`config.mk`:
```
export PLATFORM = ihp-sg13g2
export DESIGN_NAME = prog_counter_flat
export DESIGN_NICKNAME = d
export VERILOG_FILES = /design/src/rtl/prog_counter_pkg.sv /design/src/rtl/prog_counter_if.sv /design/src/rtl/prog_counter_presc.sv /design/src/rtl/prog_counter.sv /design/src/flat_wrapper.sv
export SDC_FILE = /design/constraint.sdc
export NUM_CORES = 1
export LEC_CHECK = 0
export BUFFER_PORTS_ARGS = -buffer_cell sg13g2_buf_2
export CORE_MARGIN = 20
export CORE_UTILIZATION = 58
export CTS_BUF_LIST = sg13g2_buf_16
export DETAILED_ROUTE_END_ITERATION = 10
export HOLD_SLACK_MARGIN = 0.05
export PLACE_DENSITY = 0.95
export SYNTH_ARGS = -nofsm -noshare
export SYNTH_HDL_FRONTEND = slang
export SYNTH_HIERARCHICAL = 1
export SYNTH_SLANG_ARGS = --single-unit
```
`constraint.sdc`:
```
create_clock -name clk -period 4.14 [get_ports clk]
set_input_delay 0.621 -clock clk [delete_from_list [all_inputs] [get_ports clk]]
set_output_delay 0.621 -clock clk [all_outputs]
set_load 0.005 [all_outputs]
```
`src/rtl/prog_counter_pkg.sv`:
```
// prog_counter_pkg: shared mode/state types and direction constants for prog_counter
package prog_counter_pkg;
  typedef enum logic [1:0] {MODE_WRAP = 2'd0, MODE_ONESHOT = 2'd1, MODE_SAT = 2'd2} mode_e;
  typedef enum logic [1:0] {ST_IDLE = 2'd0, ST_RUN = 2'd1, ST_HALT = 2'd2} state_e;
  localparam logic DIR_UP = 1'b0;
  localparam logic DIR_DOWN = 1'b1;
endpackage

```
`src/rtl/prog_counter_if.sv`:
```
// prog_counter_if: control and status bundle between a counter user (master) and prog_counter (slave)
interface prog_counter_if #(parameter int WIDTH = 8, parameter int PRESC_W = 4);
  logic enable, load, dir, capture, tick, busy, done;
  logic [WIDTH-1:0] load_val, limit, count, cap_val;
  logic [1:0] mode;
  logic [PRESC_W-1:0] prescale;
  modport master(output enable, load, load_val, limit, dir, mode, prescale, capture,
                 input count, tick, busy, done, cap_val);
  modport slave(input enable, load, load_val, limit, dir, mode, prescale, capture,
                output count, tick, busy, done, cap_val);
endinterface

```
`src/rtl/prog_counter_presc.sv`:
```
// prog_counter_presc: divides enabled run cycles by prescale+1 and emits the count step strobe
module prog_counter_presc #(parameter int PRESC_W = 4) (
  input  logic               clk,
  input  logic               rst_n,
  input  logic               run,
  input  logic               clr,
  input  logic [PRESC_W-1:0] prescale,
  output logic               step
);
  logic [PRESC_W-1:0] presc_cnt;
  assign step = run && presc_cnt == prescale;
  // count enabled run cycles, restarting after each step or on a load
  always_ff @(posedge clk or negedge rst_n)
    if (!rst_n) presc_cnt <= '0;
    else if (clr) presc_cnt <= '0;
    else if (run) presc_cnt <= step ? '0 : presc_cnt + 1'b1;
endmodule

```
`src/rtl/prog_counter.sv`:
```
// prog_counter: programmable up/down counter with prescaler, load, wrap/one-shot/saturate modes; PROG_COUNTER_CAPTURE_EN adds a count snapshot register
module prog_counter
  import prog_counter_pkg::*;
#(parameter int WIDTH = 8, parameter int PRESC_W = 4) (
  input logic clk,
  input logic rst_n,
  prog_counter_if.slave bus
);
  state_e state, state_nx;
  logic step, term, stop, run, tick_q;
  logic [WIDTH-1:0] count_q;
  assign run = state == ST_RUN && bus.enable;
  assign term = bus.dir == DIR_DOWN ? count_q == '0 : count_q >= bus.limit;
  assign stop = bus.mode == MODE_ONESHOT || bus.mode == MODE_SAT;
  assign bus.count = count_q;
  assign bus.tick = tick_q;
  assign bus.busy = state == ST_RUN;
  assign bus.done = state == ST_HALT;
  prog_counter_presc #(.PRESC_W(PRESC_W)) u_presc (
    .clk(clk), .rst_n(rst_n), .run(run), .clr(bus.load), .prescale(bus.prescale), .step(step)
  );
  // run control: HALT is left only through a load
  always_comb
    state_nx = state == ST_IDLE ? (bus.enable ? ST_RUN : ST_IDLE)
             : state == ST_RUN  ? (!bus.enable ? ST_IDLE : (step && term && stop && !bus.load) ? ST_HALT : ST_RUN)
             : bus.load ? (bus.enable ? ST_RUN : ST_IDLE) : ST_HALT;
  // state register
  always_ff @(posedge clk or negedge rst_n)
    if (!rst_n) state <= ST_IDLE;
    else state <= state_nx;
  // count datapath: load beats a step; terminal steps reload or hold and pulse tick
  always_ff @(posedge clk or negedge rst_n)
    if (!rst_n) begin
      count_q <= '0;
      tick_q <= 1'b0;
    end else if (bus.load) begin
      count_q <= bus.load_val;
      tick_q <= 1'b0;
    end else begin
      tick_q <= step && term;
      if (step)
        count_q <= !term ? (bus.dir == DIR_DOWN ? count_q - 1'b1 : count_q + 1'b1)
                 : bus.mode == MODE_SAT ? count_q
                 : bus.dir == DIR_DOWN ? bus.limit : '0;
    end
`ifdef PROG_COUNTER_CAPTURE_EN
  logic [WIDTH-1:0] cap_q;
  assign bus.cap_val = cap_q;
  // snapshot of the pre-edge count on a capture strobe
  always_ff @(posedge clk or negedge rst_n)
    if (!rst_n) cap_q <= '0;
    else if (bus.capture) cap_q <= count_q;
`else
  assign bus.cap_val = '0;
`endif
endmodule

```
`src/flat_wrapper.sv`:
```
// flat-port wrapper written by rule: the top's interface ports become plain ports
module prog_counter_flat import prog_counter_pkg::*;
#(parameter int WIDTH = 8, parameter int PRESC_W = 4)
  (clk, rst_n, bus_enable, bus_load, bus_load_val, bus_limit, bus_dir, bus_mode, bus_prescale, bus_capture, bus_count, bus_tick, bus_busy, bus_done, bus_cap_val);
  prog_counter_if #(.WIDTH(WIDTH), .PRESC_W(PRESC_W)) bus_i ();
  input logic clk;
  input logic rst_n;
  input wire logic [$bits(bus_i.enable)-1:0] bus_enable;
  input wire logic [$bits(bus_i.load)-1:0] bus_load;
  input wire logic [$bits(bus_i.load_val)-1:0] bus_load_val;
  input wire logic [$bits(bus_i.limit)-1:0] bus_limit;
  input wire logic [$bits(bus_i.dir)-1:0] bus_dir;
  input wire logic [$bits(bus_i.mode)-1:0] bus_mode;
  input wire logic [$bits(bus_i.prescale)-1:0] bus_prescale;
  input wire logic [$bits(bus_i.capture)-1:0] bus_capture;
  output wire logic [$bits(bus_i.count)-1:0] bus_count;
  output wire logic [$bits(bus_i.tick)-1:0] bus_tick;
  output wire logic [$bits(bus_i.busy)-1:0] bus_busy;
  output wire logic [$bits(bus_i.done)-1:0] bus_done;
  output wire logic [$bits(bus_i.cap_val)-1:0] bus_cap_val;
  assign bus_i.enable = bus_enable;
  assign bus_i.load = bus_load;
  assign bus_i.load_val = bus_load_val;
  assign bus_i.limit = bus_limit;
  assign bus_i.dir = bus_dir;
  assign bus_i.mode = bus_mode;
  assign bus_i.prescale = bus_prescale;
  assign bus_i.capture = bus_capture;
  assign bus_count = bus_i.count;
  assign bus_tick = bus_i.tick;
  assign bus_busy = bus_i.busy;
  assign bus_done = bus_i.done;
  assign bus_cap_val = bus_i.cap_val;
  prog_counter #(.WIDTH(WIDTH), .PRESC_W(PRESC_W)) u_core (.clk(clk), .rst_n(rst_n), .bus(bus_i));
endmodule
```
* Word-level counts from Yosys, hierarchy flattened *
Index checks and enable logic that the tools add are counted.

operators by class
  add/sub/neg operators = 3
  magnitude comparators = 1
  equality and inequality tests = 6
  multiplexer cells = 17
  reductions and logical operators = 12

operator list
  kind                 count
  $mux 8               6
  $mux 4               3
  $mux 2               5
  $add 8x1->8 const B  1
  $ge 8x8->1           1
  $logic_not 8->1      1
  $sub 8x1->8 const B  1
  $logic_and 1x1->1    5
  $add 4x1->4 const B  1
  $eq 2x1->1 const B   2
  $eq 2x2->1 const B   2
  $eq 4x4->1           1
  $reduce_bool 2->1    2
  $mux 1               3
  $ne 3x3->1 const B   1
  $logic_not 2->1      1
  $reduce_and 2->1     1
  $logic_not 1->1      1
  $logic_or 1x1->1     1

word-level totals
  flip-flop bits (word level) = 15
  bits of input ports = 28
  output and inout port bits = 19
  word-level logic and storage cells = 43

* Depth between registers and ports, before layout *
Gate-level depths: netlist of the first run.

  depth after elaboration = 10
  mapped depth = 10

* Hierarchy *
The synthesis of the first run kept the hierarchy.

modules (own cells, without submodules)
  module              instances  cells an instance  area each (um^2)  sequential area each (um^2)
  prog_counter        1          178                2159.1            538.9
  prog_counter_presc  1          34                 497.1             196.0

* Least setup slack after synthesis of the first run *
Ideal clock, no wire load.

  kind = input to register
  start point = input bus_prescale[3]
  end point = register u_core.count_q[0], in the netlist u_core/bus.count[0]
  library setup time = 0.126 ns
  arrival time = 1.834 ns
  setup slack = 2.180 ns
  stages on the path = 9
  path through = xnor2_1 > nand4_1 > nor2_1 > inv_1 > nor2_1 > and2_1 > inv_1 > nor3_1 > nor4_1

between the ends
  word-level cells in the longest chain between the ends = 4

RTL lines
  item                         line                      text
  from (decl)                  flat_wrapper.sv:14        input wire logic [$bits(bus_i.prescale)-1:0] bus_prescale;
  $eq 4x4->1                   prog_counter_presc.sv:11  assign step = run && presc_cnt == prescale;
  $logic_and 1x1->1            prog_counter_presc.sv:11
  named net u_core.step        prog_counter.sv:10        logic step, term, stop, run, tick_q;
  $reduce_bool 2->1 (no line)  -
  $reduce_and 2->1 (no line)   -
  to (signal assigned)         prog_counter.sv:37        count_q <= bus.load_val;
  to (signal assigned)         prog_counter.sv:42        count_q <= !term ? (bus.dir == DIR_DOWN ? count_q - 1'b1 : count_q + 1'b1)
  to (decl)                    prog_counter.sv:11        logic [WIDTH-1:0] count_q;

The timed path passes the listed nets, and every way through them passes these cells.
A chain may end at the register's enable or synchronous reset.

* Final worst setup path of the first run *
  start point = input bus_prescale[0]
  end point = register u_core.count_q[5], in the netlist u_core/bus.count[5]

The elaborated chain is that of the path after synthesis.

==> results.txt, run 1 <==
status -> completed
Critical Path Fanout Max -> 7
Final Cycle Share -> 57.4%
Buf/Inv on CP -> 3
Tot GR Track Use -> 8.11%
final setup TNS -> 0 ps
critical path endpoint category -> register
synthesized cell area -> 2660 um2
vias -> 1681
Mean Syn Cell Area -> 12.5 um2
number of max-cap violations -> 0
Synth Instances -> 212
global route overflow -> 0
Non-Filler Instances -> 260
Pwr Density -> 170 nW/um2
Die Height -> 108 um
top_reg_cell synth -> dfrbpq_1
CTS max path bufs -> 2
RD Place Congestion -> 0.492
num ports -> 47
delay of the slowest critical-path stage -> 340 ps
Hold Buf Count CTS -> 0
Pwr Total -> 548 uW
max-fanout violation count -> 0
num rows -> 17
hold crit path type -> register to register
fill count -> 200
Clock Skews -> 1.35 ps
Total Die Area -> 11600 um2
Post-CTS Setup Repair Bufs -> 0
Worst path slowest cell -> nor2_1
antenna-violating nets left -> 0
post-synthesis sequential area ratio -> 27.7%
DR DRC count -> 0
RSZ-0062 raised after global routing -> false
PortBufs -> 37
worst hold margin -> 357 ps
final max-slew violation count -> 0
fin util -> 74.7%
worst slew pin tran -> 420 ps
CTS clock-pin slew for the worst setup and hold paths -> 20 ps
post-cts sizing count -> 0
static leakage -> 90.0 nW
Tmin final -> 2370 ps
CP Class -> input pin to register
final setup fails -> 0
CP Data Arrival Time -> 2390 ps
Tap Count -> 0
post-synthesis cell type count -> 35
Sink Count -> 15
crit-path most repeated cell -> nor2_1
final worst slack -> 1770 ps
vias in the first global route -> 1626
post-synthesis register bit count -> 15
cell family with most CP delay -> simple AND/OR/NAND/NOR gates
global-route wire length before repair -> 10.2 mm
startpoint types -> input pin
starting density of the core -> 61.5%
DR pass1 iterations -> 4
Yosys warnings -> 5
DP Cell Count -> 254
routed len/inst -> 24.3 um
Die Span X -> 108 um
CTS Buf Count -> 5
clock latency on the worst-skew pair -> 130 ps
Max Freq -> 0.421 GHz
post-DP HPWL -> 4.89 mm
Initial DRC Count -> 267
post-route cell area -> 3230 um2
pre-CTS WS -> 1740 ps
initial antenna violation count -> 0
worst-path cell chain -> buf_2 > xnor2_1 > nand4_1 > nor2_1 > inv_1 > nor2_1 > buf_1 > nand3_1 > o21ai_1 > nor4_2
Net count, final -> 289
slew margin rel. -> 83.3%
Critical Path RT -> 4150 ps
Placed Area -> 3000 um2
clk root buf -> buf_16
TritonCTS clock tree -> built
Fin. Hold Viols -> 0
vias per cell -> 6.47
Peak VDD IR -> 1.13 mV
largest net degree at the start of global routing -> 9
Inserted Diodes -> 0
H-tree levels -> 2
area delta synth->final -> 21.5%
Detailed Route WL -> 6.33 mm
share of layout cells above drive strength 1 -> 19.2%
Core ar. -> 4320 um2
==> worst register-to-register path, stage by stage, from the launching register on <==
cell      delay [ps]
dfrbpq_1         230
xnor2_1          150
nand4_1          250
nor2_1           340
inv_1            230
nor2_1           220
buf_1            220
nand3_1          130
o21ai_1          130
nor4_2            60
==> cells in the final DEF, fill, tap and decap left out, types with 4 or more instances in the layout <==
master / count
o21ai_1: 17
buf_16: 5
nor2_1: 11
a21oi_1: 18
nor4_2: 4
dfrbpq_1: 15
tielo: 8
nor3_1: 15
and2_1: 9
nand3_1: 10
nand2_1: 14
or2_1: 7
nor2b_1: 11
inv_1: 15
buf_2: 37
a221oi_1: 5
buf_1: 14
nand2b_1: 9
nand4_1: 4
xnor2_1: 5
nor4_1: 5
==> cell usage after synthesis (2+ instances only) <==
cell type  number  area (um2)
a21oi_1        18         163
o21ai_1        17         154
dfrbpq_1       15         735
nor3_1         15         136
inv_1          14        76.2
nand2_1        14         102
buf_1          12        87.1
nor2_1         11        79.8
nor2b_1        11        99.8
nand3_1        10        90.7
and2_1          9        81.6
nand2b_1        9        81.6
or2_1           7        63.5
a221oi_1        5        72.6
nor4_1          5        54.4
xnor2_1         5        72.6
nand4_1         4        43.5
nor4_2          4        87.1
or4_1           3        43.5
xor2_1          3        43.5
a21o_1          2        25.4
a22oi_1         2        21.7
and3_1          2        25.4
and4_1          2        29.0
buf_4           2        29.0
or3_1           2        25.4
==> power by group <==
part / switching (mW) / total (mW) / internal, mW
registers: 0.0106 / 0.220 / 0.210
logic: 0.0555 / 0.0986 / 0.0430
clock network: 0.0534 / 0.229 / 0.176
total: 0.120 / 0.548 / 0.429
==> logic make-up (layout without fill, tap and decap cells) <==
group | Yosys count | count (layout) | synth area share, %
flip-flops | 15 | 15 | 27.7
multiplexers | 2 | 2 | 1.43
AND/OR/NAND/NOR | 111 | 111 | 40.8
AO/OA/AOI/OAI | 45 | 45 | 17.0
XOR/XNOR | 8 | 8 | 4.37
buffers and inverters | 30 | 71 | 8.47
other | 1 | 8 | 0.273
==> sequential cells by signal, summed over array words and instances (netlist names) <==
register,count
u_core/bus.tick,1
u_core/u_presc/presc_cnt,4
u_core/state,2
u_core/bus.count,8
==> final timing paths <==
check | start | end | slack, ps | cells after the start
min | u_core/u_presc/presc_cnt[1] | u_core/u_presc/presc_cnt[1] | 360 | 2
max reg2reg | u_core/u_presc/presc_cnt[0] | u_core/bus.count[5] | 2060 | 9
max in group asynchronous | rst_n | u_core/u_presc/presc_cnt[3] | 3100 | 2
max | bus_prescale[0] | u_core/bus.count[5] | 1770 | 10
min in group asynchronous | rst_n | u_core/bus.tick | 740 | 1
min reg2reg | u_core/u_presc/presc_cnt[1] | u_core/u_presc/presc_cnt[1] | 360 | 2
==> final cells by class <==
cell class / count / area [um2] / share of cell area, %
Clock buffer: 5 / 227 / 7.03
Clock inverter: 1 / 5.44 / 0.169
Inverter: 14 / 76.2 / 2.36
Multi-Input combinational cell: 166 / 1690 / 52.3
Sequential cell: 15 / 735 / 22.8
Tie cell: 8 / 58.1 / 1.80
Timing Repair Buffer: 51 / 437 / 13.5
==> per-layer routing <==
layer / GRT usage, % / vias to the layer above / routed length, um
Metal3: 10.5 / 90 / 2450
Metal4: 0.560 / 0 / 440
Metal5: 0 / - / 0
Metal2: 23.1 / 751 / 3440
Metal1: - / 840 / -
No activity file was read; power rests on OpenSTA's default activity.
==> run 2: changes to the inputs <==
- CORE_UTILIZATION: 58 -> 49
- PLACE_DENSITY: 0.95 -> 0.88
- clock period: 4.14 -> 2 ns (I/O delays scaled with it)
==> run 2 against run 1 <==
Compared with the run above:
- design area rose by 0.45%
- first-iteration DRC count fell by 29%
- clock power up 110%
- via count fell by 5.4%
- critical path depth is the same
- sequential power rose by 110%
- die area grew 11%
- power rose by 110%
- sequential cell count did not move
- non-clock buffer count increased by 2
- register-to-register slack worse by 1800 ps
==> results.txt, run 2 (same netlist as run 1, synthesis figures left out) <==
Critical Path Fanout Max -> 6
most common cell after layout, fill and taps aside -> buf_2
status -> completed
critical path endpoint category -> register
Tmin final -> 1690 ps
Total Die Area -> 12900 um2
number of max-cap violations -> 0
largest net degree at the start of global routing -> 9
CP Data Arrival Time -> 1710 ps
Metal2 Track Usage GR -> 18.0%
most frequent cells in the layout -> buf_2, a21oi_1, o21ai_1, buf_1
Die Span X -> 114 um
Detailed Route WL -> 6.07 mm
Clock Skews -> 0.865 ps
worst slew pin tran -> 469 ps
Pwr Density -> 350 nW/um2
Metal3 Use GR -> 9.72%
combinational group share of total power -> 17.6%
max reg flops -> 8
static leakage -> 127 nW
post-cts sizing count -> 0
P_int -> 888 uW
Final Cycle Share -> 84.7%
final worst slack -> 306 ps
Clk pwr share -> 42.1%
PortBufs -> 37
delay of the slowest critical-path stage -> 240 ps
Fin. Hold Viols -> 0
CTS Buf Count -> 5
final setup fails -> 0
CTS max path bufs -> 2
global route overflow -> 0
clk root buf -> buf_16
routed len/inst -> 23.2 um
vias per cell -> 6.07
Net count, final -> 291
Peak VDD IR -> 3.29 mV
post-DP HPWL -> 4.93 mm
Net Sw Power -> 247 uW
GR Layer Usage Metal4 -> 0.189%
worst-path cell chain -> xnor2_1 > nand4_1 > nor2_1 > inv_1 > nor2_1 > buf_1 > buf_1 > nand3_1 > o21ai_1 > nor4_2
Pwr Total -> 1.13 mW
starting density of the core -> 53.2%
Critical Path RT -> 2010 ps
Post-CTS Setup Repair Bufs -> 0
TritonCTS clock tree -> built
slew margin rel. -> 81.3%
H-tree levels -> 2
Sink Count -> 15
clock latency on the worst-skew pair -> 130 ps
DR DRC count -> 0
Core ar. -> 5000 um2
CP Class -> register to register
vias -> 1591
share of layout cells above drive strength 1 -> 19.1%
switching power share of the total -> 21.8%
initial antenna violation count -> 0
Worst path slowest cell -> nand4_1
Hold Buf Count CTS -> 0
Die Height -> 114 um
RD Place Congestion -> 0.513
hold crit path type -> register to register
global-route wire length before repair -> 9.42 mm
final setup TNS -> 0 ps
Tap Count -> 0
vias in the first global route -> 1519
Tot GR Track Use -> 6.70%
num ports -> 47
CTS clock-pin slew for the worst setup and hold paths -> 20 ps
DR pass1 iterations -> 4
antenna-violating nets left -> 0
startpoint types -> register
Flop pwr share -> 40.3%
max-fanout violation count -> 0
RSZ-0062 raised after global routing -> false
area delta synth->final -> 22.1%
Initial DRC Count -> 189
final max-slew violation count -> 0
Inserted Diodes -> 0
Max Freq -> 0.590 GHz
pre-CTS WS -> 209 ps
gr busiest metal -> Metal2
num rows -> 18
-- run 2: cell count changes in the layout (fill, tap and decap cells not counted), sizes merged --
cell  change
buf       +2
-- run 2: power by group through the flow --
stage / clock (mW) / sequential [mW] / combinational (mW)
2_1_floorplan: 0 / 0.455 / 0.134
3_3_place_gp: 0 / 0.459 / 0.192
3_5_place_dp: 0 / 0.460 / 0.197
4_1_cts: 0.482 / 0.457 / 0.199
5_1_grt: 0.495 / 0.461 / 0.222
6_report: 0.478 / 0.457 / 0.200
-- run 2: cell type report --
class                   instances  area (um2)
clock buffers                   5         227
clock inverters                 1        5.44
fillers                       275        1750
inverters                      14        76.2
multi-input cells             166        1690
flip-flops and latches         15         735
tie cells                       8        58.1
repair buffers                 53         452
-- run 2: per-layer routing --
| metal | part of all wire, % | routed length [um] | up-vias |
|---|---|---|---|
| Metal5 | 0 | 0 | - |
| Metal4 | 6.3 | 384 | 0 |
| Metal3 | 40 | 2450 | 75 |
| Metal2 | 53 | 3230 | 670 |
| Metal1 | - | - | 846 |
-- run 2: per-stage QoR --
step                      area, um2  util (%)  std cells  hold slack, ps
after global placement         3010      60.2        256             317
after detailed placement       3010      60.2        256             327
after CTS                      3240      64.9        262             322
after global routing           3240      64.9        262             334
final                          3240      64.9        262             327
after floorplan                2710         -        219             300
-- run 2: worst paths after layout --
path | from | end | slack (ps) | cells past startpoint
worst max-delay path | u_core/u_presc/presc_cnt[0] | u_core/bus.count[5] | 310 | 10
worst min-delay path | u_core/state[1] | u_core/state[1] | 330 | 2
worst max register to register | u_core/u_presc/presc_cnt[0] | u_core/bus.count[5] | 310 | 10
worst min register to register | u_core/state[1] | u_core/state[1] | 330 | 2
max in group asynchronous | rst_n | u_core/bus.tick | 1290 | 2
min in group asynchronous | rst_n | u_core/u_presc/presc_cnt[1] | 420 | 1
-- run 2: worst max-delay path, delay by kind of cell (launching register included) --
family | cells | cell delay (ps)
simple gates | 5 | 630
buf+inv | 3 | 420
compound gates | 1 | 140
xor+xnor | 1 | 160
flops | 1 | 220
==> run 3: changes to the inputs <==
- clock period: 2 -> 1.5 ns (I/O delays scaled with it)
==> run 3 against run 2 <==
Compared with the run above:
- count of clock-buffer cells in the layout did not move
- sequential share of layout area shrank 1.2 points
- final cell count grew 6.9%
- die area is the same
- register-to-register slack got worse by 240 ps
- sequential power is 32% higher
- critical path type unchanged
==> results.txt, run 3 (same netlist as run 1, synthesis figures left out) <==
status -> completed
clock latency on the worst-skew pair -> 130 ps
RD Place Congestion -> 0.504
vias in the first global route -> 1577
Pwr Density -> 453 nW/um2
switching power share of the total -> 22.0%
worst hold margin -> 254 ps
antenna-violating nets left -> 0
Metal4 wire len -> 341 um
clk root buf -> buf_16
CTS clock-pin slew for the worst setup and hold paths -> 20 ps
Reg2Reg Setup Slack -> 70 ps
Detailed Route WL -> 6.41 mm
Pwr Total -> 1.55 mW
Peak VDD IR -> 3.92 mV
max-fanout violation count -> 0
Total Die Area -> 12900 um2
Hold Buf Count CTS -> 0
slew margin rel. -> 90.4%
CP Class -> register to register
vias per cell -> 6.02
DR pass1 iterations -> 4
final setup fails -> 0
number of max-cap violations -> 0
Tot GR Track Use -> 6.85%
Flop pwr share -> 39.0%
Initial DRC Count -> 113
global-route wire length before repair -> 9.55 mm
startpoint types -> register
area delta synth->final -> 28.8%
CP Data Arrival Time -> 1440 ps
final worst slack -> 70.7 ps
most frequent cells in the layout -> buf_2, buf_1, a21oi_1, o21ai_1
most common cell after layout, fill and taps aside -> buf_2
worst-case reg-to-reg path depth -> 8
DR DRC count -> 0
static leakage -> 117 nW
Die Height -> 114 um
TritonCTS clock tree -> built
post-route cell area -> 3420 um2
Metal3 routed WL -> 2.66 mm
Inserted Diodes -> 0
fin util -> 68.4%
pre-CTS WS -> 44.2 ps
Critical Path RT -> 1510 ps
final max-slew violation count -> 0
Hold Crit Depth -> 3
CTS Buf Count -> 5
critical path endpoint category -> register
routed len/inst -> 22.9 um
Fin. Hold Viols -> 0
worst slew pin tran -> 240 ps
vias -> 1686
Metal2 Wirelength -> 3.42 mm
hold path endpoint -> u_core/state[0]
Placed Area -> 3120 um2
Hold Crit Start -> bus_enable
Clock Skews -> 1.70 ps
H-tree levels -> 2
Max Freq -> 0.700 GHz
CTS max path bufs -> 2
largest net degree at the start of global routing -> 9
initial antenna violation count -> 0
RR Endpoint -> u_core/bus.count[1]
post-DP HPWL -> 5.14 mm
Worst path slowest cell -> dfrbpq_1
num ports -> 47
Tap Count -> 0
max reg flops -> 8
R2R Path Start -> u_core/bus.count[4]
crit-path most repeated cell -> a221oi_1
Final Cycle Share -> 95.3%
Critical Path Fanout Max -> 8
worst-path cell chain -> nor2b_2 > nor2_1 > a221oi_1 > a21oi_2 > or2_2 > buf_1 > a221oi_1 > and4_1
hold crit path type -> input pin to register
P_int -> 1.21 mW
Die Span X -> 114 um
global route overflow -> 0
combinational group share of total power -> 20.0%
share of layout cells above drive strength 1 -> 21.1%
PortBufs -> 37
Sink Count -> 15
Core ar. -> 5000 um2
Net Sw Power -> 341 uW
Net count, final -> 309
Clk pwr share -> 41.0%
Tmin final -> 1430 ps
num rows -> 18
starting density of the core -> 53.2%
delay of the slowest critical-path stage -> 210 ps
-- run 3: changes by cell type in the layout (fill, tap and decap cells not counted) --
cell | before | now
buf_1 | 16 | 30
nor2_2 | 0 | 2
buf_2 | 37 | 40
buf_8 | 0 | 1
or2_1 | 7 | 6
or2_2 | 0 | 1
nor2_1 | 11 | 9
nor4_1 | 5 | 4
a21oi_2 | 1 | 2
a21oi_1 | 18 | 17
nor4_2 | 4 | 5
-- run 3: worst max path at each step --
stage	start	end	slack [ps]	depth (start not counted)
after detailed placement	bus_limit[6]	u_core/bus.count[6]	40	9
final	u_core/bus.count[4]	u_core/bus.count[1]	70	8
after global routing	u_core/bus.count[0]	u_core/bus.count[0]	-20	7
after global placement	bus_limit[6]	u_core/bus.count[0]	50	8
after CTS	u_core/bus.count[4]	u_core/bus.count[4]	70	8
after floorplan	u_core/state[0]	u_core/bus.count[0]	10	10
-- run 3: area by class of cell --
type                            count  area [um2]
Timing Repair Buffer               71         604
Fill cell                         267        1580
Multi-Input combinational cell    166        1710
Clock buffer                        5         227
Clock inverter                      1        5.44
Sequential cell                    15         735
Inverter                           14        76.2
Tie cell                            8        58.1
-- run 3: power groups by stage --
stage	sequential [mW]	combinational [mW]	clock [mW]
floorplan	0.607	0.178	0
global placement	0.606	0.283	0
detailed placement	0.607	0.289	0
CTS	0.604	0.292	0.642
global route	0.609	0.337	0.659
finish	0.604	0.310	0.635
-- run 3: metal layers --
layer / share of wire (%) / vias to the layer above / track usage, %
Metal1: - / 880 / -
Metal2: 53 / 743 / 18.0
Metal3: 41 / 63 / 10.0
Metal4: 5.3 / 0 / 0.492
Metal5: 0 / - / 0
-- run 3: through the flow --
| stage | cells | setup TNS [ps] |
|---|---|---|
| after global placement | 269 | 0 |
| after global routing | 280 | -36.5 |
| after CTS | 275 | 0 |
| after detailed placement | 269 | 0 |
| after floorplan | 219 | 0 |
| final | 280 | 0 |
-- run 3: critical path: cells and delay by family (launching register included) --
kind | cells | cell delay, ps
flops | 1 | 210
compound gates | 3 | 440
simple gates | 4 | 560
buf+inv | 1 | 90
-- run 3: what timing repair did --
item | in CTS | in global routing
gates resized for setup | 0 | 5
setup buffers | 0 | 5
endpoints found under the setup margin | 0 | 6
